===== src/rtl/wbumux_pkg.sv =====
// Shared widths, link framing and channel select for the host-side link mux.
// Optional build macro: WBUMUX_CMD_PRIORITY_EN (strict command priority on TX).
package wbumux_pkg;

    localparam int unsigned CHAN_W       = 7;
    localparam int unsigned LINK_W       = 8;
    localparam int unsigned CMD_FLAG_BIT = 7;

    typedef enum logic {
        CH_CMD = 1'b0,
        CH_CON = 1'b1
    } chan_e;

    // Build a link byte from a channel byte and its command/console flag.
    function automatic logic [LINK_W-1:0] link_frame(input logic is_cmd,
                                                     input logic [CHAN_W-1:0] d);
        logic [LINK_W-1:0] b;
        b = LINK_W'(d);
        b[CMD_FLAG_BIT] = is_cmd;
        return b;
    endfunction

endpackage


===== src/rtl/wbumux_fifo.sv =====
// Synchronous channel FIFO, depth 2^LGFIFO, registered full/empty flags.
// Pointers carry one extra wrap bit; full means only the wrap bits differ.
module wbumux_fifo
    import wbumux_pkg::*;
#(
    parameter int unsigned LGFIFO = 4
) (
    input  logic              i_clk,
    input  logic              i_reset,
    input  logic              i_wr,
    input  logic [CHAN_W-1:0] i_wr_data,
    input  logic              i_rd,
    output logic [CHAN_W-1:0] o_rd_data_c,
    output logic              o_full,
    output logic              o_empty
);

    localparam int unsigned DEPTH = 1 << LGFIFO;
    localparam int unsigned PTR_W = LGFIFO + 1;
    localparam logic [PTR_W-1:0] FULL_DIFF = PTR_W'(DEPTH);

    logic [CHAN_W-1:0] mem [DEPTH];
    logic [PTR_W-1:0]  wr_ptr, rd_ptr;
    logic [PTR_W-1:0]  wr_ptr_nxt_c, rd_ptr_nxt_c;
    logic              wr_en_c, rd_en_c;

    // Accept decisions use the flags as they stand before this cycle's read.
    always_comb begin
        wr_en_c      = i_wr && !o_full;
        rd_en_c      = i_rd && !o_empty;
        wr_ptr_nxt_c = wr_ptr + PTR_W'(wr_en_c);
        rd_ptr_nxt_c = rd_ptr + PTR_W'(rd_en_c);
    end

    // Pointer and flag registers.
    always_ff @(posedge i_clk or posedge i_reset) begin
        if (i_reset) begin
            wr_ptr  <= '0;
            rd_ptr  <= '0;
            o_full  <= 1'b0;
            o_empty <= 1'b1;
        end else begin
            wr_ptr  <= wr_ptr_nxt_c;
            rd_ptr  <= rd_ptr_nxt_c;
            o_full  <= (wr_ptr_nxt_c ^ rd_ptr_nxt_c) == FULL_DIFF;
            o_empty <= wr_ptr_nxt_c == rd_ptr_nxt_c;
        end
    end

    // Storage array; contents are don't-care until written.
    always_ff @(posedge i_clk) begin
        if (wr_en_c) begin
            mem[wr_ptr[LGFIFO-1:0]] <= i_wr_data;
        end
    end

    assign o_rd_data_c = mem[rd_ptr[LGFIFO-1:0]];

endmodule


===== src/rtl/wbumux_host.sv =====
// Host-side link mux: splits the UART stream into command/console channels
// and merges the two outgoing channels back onto the link.
// Optional build macro: WBUMUX_CMD_PRIORITY_EN (command channel always wins).
module wbumux_host
    import wbumux_pkg::*;
#(
    parameter int unsigned LGFIFO = 4
) (
    input  logic              i_clk,
    input  logic              i_reset,
    input  logic              i_rx_stb,
    input  logic [LINK_W-1:0] i_rx_data,
    output logic              o_cmd_stb,
    output logic [CHAN_W-1:0] o_cmd_data,
    output logic              o_con_stb,
    output logic [CHAN_W-1:0] o_con_data,
    input  logic              i_cmd_stb,
    input  logic [CHAN_W-1:0] i_cmd_data,
    output logic              o_cmd_busy,
    input  logic              i_con_stb,
    input  logic [CHAN_W-1:0] i_con_data,
    output logic              o_con_busy,
    output logic              o_tx_stb,
    output logic [LINK_W-1:0] o_tx_data,
    input  logic              i_tx_busy
);

    logic              cmd_empty, con_empty;
    logic [CHAN_W-1:0] cmd_rd_c, con_rd_c;
    logic              load_ok_c, pop_cmd_c, pop_con_c;
`ifndef WBUMUX_CMD_PRIORITY_EN
    chan_e             rr, rr_nxt_c;
    logic              both_c;
`endif

    // RX demux: route each link byte to its channel one cycle later.
    always_ff @(posedge i_clk or posedge i_reset) begin
        if (i_reset) begin
            o_cmd_stb  <= 1'b0;
            o_cmd_data <= '0;
            o_con_stb  <= 1'b0;
            o_con_data <= '0;
        end else begin
            o_cmd_stb <= i_rx_stb && i_rx_data[CMD_FLAG_BIT];
            o_con_stb <= i_rx_stb && !i_rx_data[CMD_FLAG_BIT];
            if (i_rx_stb && i_rx_data[CMD_FLAG_BIT]) begin
                o_cmd_data <= i_rx_data[CHAN_W-1:0];
            end
            if (i_rx_stb && !i_rx_data[CMD_FLAG_BIT]) begin
                o_con_data <= i_rx_data[CHAN_W-1:0];
            end
        end
    end

    wbumux_fifo #(.LGFIFO(LGFIFO)) u_cmd_fifo (
        .i_clk       (i_clk),
        .i_reset     (i_reset),
        .i_wr        (i_cmd_stb),
        .i_wr_data   (i_cmd_data),
        .i_rd        (pop_cmd_c),
        .o_rd_data_c (cmd_rd_c),
        .o_full      (o_cmd_busy),
        .o_empty     (cmd_empty)
    );

    wbumux_fifo #(.LGFIFO(LGFIFO)) u_con_fifo (
        .i_clk       (i_clk),
        .i_reset     (i_reset),
        .i_wr        (i_con_stb),
        .i_wr_data   (i_con_data),
        .i_rd        (pop_con_c),
        .o_rd_data_c (con_rd_c),
        .o_full      (o_con_busy),
        .o_empty     (con_empty)
    );

    // Arbiter: pick which FIFO refills the output register this cycle.
    always_comb begin
        load_ok_c = !o_tx_stb || !i_tx_busy;
        pop_cmd_c = 1'b0;
        pop_con_c = 1'b0;
`ifdef WBUMUX_CMD_PRIORITY_EN
        if (load_ok_c) begin
            if (!cmd_empty)      pop_cmd_c = 1'b1;
            else if (!con_empty) pop_con_c = 1'b1;
        end
`else
        rr_nxt_c = rr;
        both_c   = !cmd_empty && !con_empty;
        if (load_ok_c) begin
            if (both_c) begin
                if (rr == CH_CMD) pop_cmd_c = 1'b1;
                else              pop_con_c = 1'b1;
                rr_nxt_c = (rr == CH_CMD) ? CH_CON : CH_CMD;
            end else if (!cmd_empty) begin
                pop_cmd_c = 1'b1;
            end else if (!con_empty) begin
                pop_con_c = 1'b1;
            end
        end
`endif
    end

`ifndef WBUMUX_CMD_PRIORITY_EN
    // Round-robin pointer register.
    always_ff @(posedge i_clk or posedge i_reset) begin
        if (i_reset) rr <= CH_CMD;
        else         rr <= rr_nxt_c;
    end
`endif

    // TX output register: holds while the UART is busy, reloads on transfer.
    always_ff @(posedge i_clk or posedge i_reset) begin
        if (i_reset) begin
            o_tx_stb  <= 1'b0;
            o_tx_data <= '0;
        end else if (load_ok_c) begin
            o_tx_stb <= pop_cmd_c || pop_con_c;
            if (pop_cmd_c)      o_tx_data <= link_frame(1'b1, cmd_rd_c);
            else if (pop_con_c) o_tx_data <= link_frame(1'b0, con_rd_c);
        end
    end

endmodule

===== config.mk =====
export PLATFORM = asap7
export DESIGN_NAME = wbumux_host
export DESIGN_NICKNAME = d
export VERILOG_FILES = /design/src/rtl/wbumux_pkg.sv /design/src/rtl/wbumux_fifo.sv /design/src/rtl/wbumux_host.sv
export SDC_FILE = /design/constraint.sdc
export NUM_CORES = 1
export LEC_CHECK = 0
export ABC_CLOCK_PERIOD_IN_PS = 770
export BUFFER_PORTS_ARGS = -buffer_cell BUFx2_ASAP7_75t_R
export CAP_MARGIN = 30
export CELL_PAD_IN_SITES_DETAIL_PLACEMENT = 1
export CELL_PAD_IN_SITES_GLOBAL_PLACEMENT = 2
export CORE_AREA = 1.2 1.2 29.8 18.6
export CORNER = WC
export CTS_CLUSTER_DIAMETER = 50
export DETAILED_ROUTE_END_ITERATION = 7
export DIE_AREA = 0 0 31 19.8
export GPL_TIMING_DRIVEN = 0
export PLACE_DENSITY_LB_ADDON = 0.1
export SYNTH_ARGS = -nofsm -noshare
export SYNTH_HDL_FRONTEND = slang
export SYNTH_SLANG_ARGS = --single-unit

===== constraint.sdc =====
# times in ps, capacitances in fF
create_clock -name i_clk -period 770 [get_ports i_clk]
set_input_delay 77 -clock i_clk [delete_from_list [all_inputs] [get_ports i_clk]]
set_output_delay 77 -clock i_clk [all_outputs]
set_load 2 [all_outputs]

==> results of run 1 <==
-- per-stage QoR --
stage	worst slack, ps	hold WS (ps)
floorplan	302	79.7
global placement	235	84.4
detailed placement	262	84.5
CTS	260	0.0413
global route	242	0.548
finish	257	2.07
-- final timing paths --
kind	from	endpoint	slack, ps
worst max-delay path	u_cmd_fifo.rd_ptr[1]	o_tx_data[0]	257
worst min-delay path	i_cmd_data[4]	u_cmd_fifo.mem[8][4]	2
worst max register to register	u_cmd_fifo.rd_ptr[1]	o_tx_data[0]	257
worst min register to register	o_tx_data[7]	o_tx_data[7]	83
max in group asynchronous	i_reset	u_cmd_fifo.o_empty	626
min in group asynchronous	i_reset	o_con_stb	11
-- synthesized netlist by cell type, drive strengths merged (41+ instances only) --
| cell type | number |
|---|---|
| AND3 | 43 |
| DFFASRHQN | 50 |
| INV | 152 |
| OA21 | 121 |
| AO21 | 170 |
| OA211 | 98 |
| NOR2 | 87 |
| NAND2 | 213 |
| BUF | 101 |
| DFFHQN | 224 |
| OR3 | 49 |
| AND4 | 41 |
-- sequential cells by signal, indices dropped and copies added, names as in the netlist, 5 cells and up --
name / count
o_cmd_data: 7
o_con_data: 7
o_tx_data: 8
u_cmd_fifo.mem: 112
u_cmd_fifo.rd_ptr: 5
u_cmd_fifo.wr_ptr: 5
u_con_fifo.mem: 112
u_con_fifo.rd_ptr: 5
u_con_fifo.wr_ptr: 5
-- worst max-delay path, cell delays in order, from the launching register on --
cell         delay, ps
DFFASRHQNx1         95
INVx1               70
BUFx2               94
NAND2x1             25
AO32x1              48
OR4x1               70
AND3x1              37
OR4x1               59
-- layer usage --
layer	vias up	track usage [%]	wire length [µm]
M2	8200	32.5	2890
M1	5100	-	-
M6	0	0	0
M5	2	1.07	88
M4	87	4.97	750
M3	923	16.3	2050
M7	-	0	0
-- cell families after synthesis --
family / count (synthesis)
other cells: 1
flops: 274
buf+inv: 253
xor+xnor: 29
compound gates: 409
simple gates: 493
-- layout make-up --
type	count	area [µm²]
plain buffers	101	7.84
multi-input cells	931	90.3
fillers	3031	278
clock buffers	24	5.99
repair buffers	63	4.84
tie cells	50	2.19
flip-flops and latches	274	84.3
clock inverters	5	0.394
inverters	152	6.75
well taps	158	4.61
-- what timing repair did --
action	4_1_cts	5_1_grt
setup buffers	0	0
hold buffers	9	0
setup endpoints to repair	0	0
endpoints found under the hold margin	31	0
-- report_power, final --
| part | total, µW | switching, µW | internal, µW | leakage [µW] |
|---|---|---|---|---|
| clock | 249 | 120 | 128 | 0.133 |
| combinational | 907 | 455 | 451 | 1.22 |
| sequential | 714 | 97.2 | 616 | 0.827 |
==> summary.md, run 1 <==
| Metric | Value |
|---|---|
| H-tree lvl count | `1` |
| Fraction of layout cells with a size suffix above 1 | `30.6%` |
| Slew of the pin with the lowest slew margin | `158 ps` |
| Area share of fa/ha/maj cells after synthesis | `0%` |
| Placed Instance Area | `200 µm²` |
| Compound-cell area share of the yosys netlist | `21.8%` |
| Tot Pwr | `1870 µW` |
| Non-Filler Instances | `1758` |
| Die span in y | `19.8 µm` |
| DP Cell Count | `1720` |
| Layout Nets | `1618` |
| CTS tree | `built` |
| Maximum root-to-sink buffer count | `3` |
| Resize count post-CTS | `0` |
| Synthesized cell area | `189 µm²` |
| Simple-gate share of the synthesized area | `23.4%` |
| Peak VDD IR | `3450 µV` |
| First-pass GRT wire length | `8100 µm` |
| Yosys top cell area share | `34.5%` |
| Router iterations before antenna repair | `4` |
| Fin. max-slew vios | `0` |
| Commonest cells after routing, fill and taps aside | `DFFHQNx1, NAND2x1, AO21x1, INVx1, BUFx2` |
| Worst-Skew Late Latency | `124 ps` |
| Via count | `14312` |
| Vias per cell | `8.14` |
| Max-cap check violation count | `0` |
| Initial drt markers | `383` |
| Final WL | `5770 µm` |
| Ant. Diodes | `0` |
| Skew final | `12.0 ps` |
| Leak | `2.18 µW` |
| Fin crit share | `66.6%` |
| Design Area, Final | `207 µm²` |
| Top area cells in the synthesized netlist | `DFFHQNx1, DFFASRHQNx1, NAND2x1` |
| Die extent in x | `31 µm` |
| Site Rows | `63` |
| Synthesized flop and latch total | `274` |
| CTS Buf Count | `17` |
| GRT Util Overall | `11.1%` |
| Startpoint Class | `flop` |
| Tmin final | `513 ps` |
| Gpl congestion | `0.601` |
| Post-Syn Instances | `1459` |
| # clock sinks | `274` |
| F_max | `1950 MHz` |
| Ports | `55` |
| Crit path max fanout | `10` |
| CP arrival | `623 ps` |
| Leading cell type in the layout, fill and taps excluded | `DFFHQNx1` |
| Routed Antenna Nets | `0` |
| Fin util | `42.7%` |
| Mean Syn Cell Area | `0.130 µm²` |
| Dpl hpwl | `4340 µm` |
| Setup violations, final | `0` |
| Largest family of logic cells by synthesized area | `simple AND/OR/NAND/NOR gates` |
| Xor/xnor cell area share of the yosys netlist | `2.49%` |
| Worst Path Required | `881 ps` |
| Routed len/inst | `3.28 µm` |
| Clock transition at path regs | `26 ps` |
| Root buffer cell | `BUFx8` |
| Yosys warns | `1` |
| GR Overflow Total | `0` |
| Ys async rst share | `18.2%` |
| Relative slew slack | `50.7%` |
| Critical path class | `flop to flop` |
| Initial Util | `39.0%` |
| Largest net degree at the start of global routing | `28` |
| Fin. Hold Viols | `0` |
| Pwr Density | `9020 nW/µm²` |
| Yosys cell types | `38` |
| PortBufs | `53` |
| Sequential share of the synthesized area | `44.5%` |
| Vias in the first global route | `12218` |
| Post-synth top area cell | `DFFHQNx1` |
| Area growth syn-to-layout | `9.52%` |
| Status | `finished clean` |
| Die area | `614 µm²` |
| HP Class | `input pin to flop` |
| DRC viols | `0` |
| Top FF cell, synth | `DFFHQNx1` |
| Hold path depth | `2` |
| Area of the core | `485 µm²` |
| Reg2reg path depth | `7` |
| Setup tns final | `0 ps` |
| Worst Setup End Kind | `flop` |
| RSZ-0062 raised after global routing | `no` |
Note: power is estimated with default switching activity, not from simulation.
==> run 2, diff against run 1 <==
--- a/config.mk
+++ b/config.mk
@@ -5,7 +5,7 @@
 export SDC_FILE = /design/constraint.sdc
 export NUM_CORES = 1
 export LEC_CHECK = 0
-export ABC_CLOCK_PERIOD_IN_PS = 770
+export ABC_CLOCK_PERIOD_IN_PS = 490
 export BUFFER_PORTS_ARGS = -buffer_cell BUFx2_ASAP7_75t_R
 export CAP_MARGIN = 30
 export CELL_PAD_IN_SITES_DETAIL_PLACEMENT = 1
==> constraint.sdc (replaced) <==
# times in ps, capacitances in fF
create_clock -name i_clk -period 490 [get_ports i_clk]
set_input_delay 49 -clock i_clk [delete_from_list [all_inputs] [get_ports i_clk]]
set_output_delay 49 -clock i_clk [all_outputs]
set_load 2 [all_outputs]
==> summary.md, run 2 (synthesized netlist as in run 1, its figures left out) <==
| Metric | Value |
|---|---|
| Status | `finished clean (unchanged)` |
| Dpl hpwl | `4340 µm (unchanged)` |
| Routed len/inst | `3.21 µm (was 3.28 µm)` |
| Fraction of layout cells with a size suffix above 1 | `32.8% (was 30.6%)` |
| Skew final | `12.2 ps (was 12.0 ps)` |
| Pwr Density | `14000 nW/µm² (was 9020 nW/µm²)` |
| GR Overflow Total | `0 (unchanged)` |
| Peak VDD IR | `5420 µV (was 3450 µV)` |
| Area growth syn-to-layout | `11.3% (was 9.52%)` |
| Max-cap check violation count | `0 (unchanged)` |
| CTS Buf Count | `17 (unchanged)` |
| CTS tree | `built (unchanged)` |
| Worst-Skew Late Latency | `125 ps (was 124 ps)` |
| Top delay family on crit path | `buffers and inverters (was simple AND/OR/NAND/NOR gates)` |
| Storage cell area | `84.3 µm² (unchanged)` |
| Fin. max-slew vios | `0 (unchanged)` |
| Vias in the first global route | `12375 (was 12218)` |
| Tmin final | `481 ps (was 513 ps)` |
| Gpl congestion | `0.601 (unchanged)` |
| Ports | `55 (unchanged)` |
| Multi-input gate area | `90.4 µm² (was 90.3 µm²)` |
| CP max-delay cell | `DFFASRHQNx1 (unchanged)` |
| Slew of the pin with the lowest slew margin | `166 ps (was 158 ps)` |
| Site Rows | `63 (unchanged)` |
| Setup violations, final | `0 (unchanged)` |
| Design Area, Final | `211 µm² (was 207 µm²)` |
| Non-Filler Instances | `1802 (was 1758)` |
| GRT Util Overall | `11.1% (about the same)` |
| CP Cell Sequence | `BUFx3 -> BUFx3 -> BUFx2 -> OA211x2 -> OR3x1 -> AO32x1 -> OR3x1 (was INVx1 -> BUFx2 -> NAND2x1 -> AO32x1 -> OR4x1 -> AND3x1 -> OR4x1)` |
| # clock sinks | `274 (unchanged)` |
| Via count | `14455 (was 14312)` |
| Router iterations before antenna repair | `4 (unchanged)` |
| Root buffer cell | `BUFx8 (unchanged)` |
| Final WL | `5780 µm (was 5770 µm)` |
| Worst Setup End Kind | `flop (unchanged)` |
| Worst Path Buf+Inv | `3 (was 2)` |
| Routed Antenna Nets | `0 (unchanged)` |
| First-pass GRT wire length | `8160 µm (was 8100 µm)` |
| Critical path class | `flop to flop (unchanged)` |
| Maximum root-to-sink buffer count | `3 (unchanged)` |
| HP Class | `input pin to flop (unchanged)` |
| Slowest stage delay, CP | `87 ps (was 95 ps)` |
| Ant. Diodes | `0 (unchanged)` |
| Fin util | `43.4% (was 42.7%)` |
| Die area | `614 µm² (unchanged)` |
| Die extent in x | `31 µm (unchanged)` |
| Relative slew slack | `48.1% (was 50.7%)` |
| Fin. Hold Viols | `0 (unchanged)` |
| Startpoint Class | `flop (unchanged)` |
| Commonest cells after routing, fill and taps aside | `DFFHQNx1, NAND2x1, BUFx2, AO21x1, INVx1 (was DFFHQNx1, NAND2x1, AO21x1, INVx1, BUFx2)` |
| PortBufs | `53 (unchanged)` |
| Initial drt markers | `422 (was 383)` |
| Fill cells | `3083 (was 3031)` |
| H-tree lvl count | `1 (unchanged)` |
| Setup tns final | `0 ps (unchanged)` |
| Leading cell type in the layout, fill and taps excluded | `DFFHQNx1 (unchanged)` |
| Clock transition at path regs | `25 ps (was 26 ps)` |
| Hold_ws | `3.41 ps (was 2.07 ps)` |
| Worst Path Required | `607 ps (was 881 ps)` |
| Crit path max fanout | `10 (unchanged)` |
| Vias per cell | `8.02 (was 8.14)` |
| Area of the core | `485 µm² (unchanged)` |
| Layout Nets | `1662 (was 1618)` |
| DRC viols | `0 (unchanged)` |
| DP Cell Count | `1720 (unchanged)` |
| Die span in y | `19.8 µm (unchanged)` |
| CP arrival | `597 ps (was 623 ps)` |
| Fin crit share | `98.1% (was 66.6%)` |
| Leak | `2.23 µW (was 2.18 µW)` |
| RSZ-0062 raised after global routing | `no (unchanged)` |
| Largest net degree at the start of global routing | `28 (unchanged)` |
| F_max | `2080 MHz (was 1950 MHz)` |
| Placed Instance Area | `200 µm² (unchanged)` |
| Initial Util | `39.0% (unchanged)` |
-- run 2: through the flow --
| step | worst slack (ps) | total power, µW |
|---|---|---|
| final | 9.22 | 2950 |
| after detailed placement | -18.2 | 2540 |
| after global routing | 0.0440 | 3050 |
| after CTS | 0.221 | 2940 |
| after global placement | -17.2 | 2540 |
| after floorplan | 22.1 | 2280 |
-- run 2: area by class of cell --
| class | count | share of cell area (%) |
|---|---|---|
| multi-input combinational | 931 | 42.9 |
| clock buffer | 24 | 2.84 |
| sequential | 274 | 40.0 |
| buffer | 100 | 3.74 |
| timing repair buffer | 108 | 3.86 |
| tap | 158 | 2.19 |
| tie | 50 | 1.04 |
| inverter | 152 | 3.22 |
| clock inverter | 5 | 0.187 |
-- run 2: tightest hold or removal path: cells and delay by family --
family,cells,cell delay (ps)
buffers and inverters,2,66
and+or+nand+nor,1,31
-- run 2: worst paths after layout --
kind	startpoint	to	slack [ps]	cells after the start
hold reg to reg	o_tx_data[7]	o_tx_data[7]	81	1
max in group asynchronous	i_reset	u_cmd_fifo.o_empty	340	5
min in group asynchronous	i_reset	o_cmd_data[3]	12	4
hold / removal	i_rx_data[7]	o_cmd_stb	3	3
setup / recovery	u_cmd_fifo.rd_ptr[0]	o_tx_data[5]	9	7
setup reg to reg	u_cmd_fifo.rd_ptr[0]	o_tx_data[5]	9	7
-- run 2: layer usage --
metal  wire, µm  share of wire (%)  global-route usage, %
M2         2920                 50                   32.7
M7            0                  0                      0
M5           85                1.5                   1.07
M4          728                 13                   4.93
M6            0                  0                      0
M3         2050                 35                   16.4
-- run 2: report_power, final --
| part | total, µW | internal (µW) | switching [µW] |
|---|---|---|---|
| Sequential | 1120 | 968 | 151 |
| Clock | 391 | 202 | 189 |
| Combinational | 1440 | 720 | 720 |
| Total | 2950 | 1890 | 1060 |
-- run 2: timing repair --
action | CTS | global route
cloned | 0 | 0
setup buffers | 7 | 6
hold endpoints to repair | 89 | 1
hold buffers | 40 | 1
endpoints found under the setup margin | 11 | 24
pin swaps | 2 | 5
resized for setup | 2 | 9
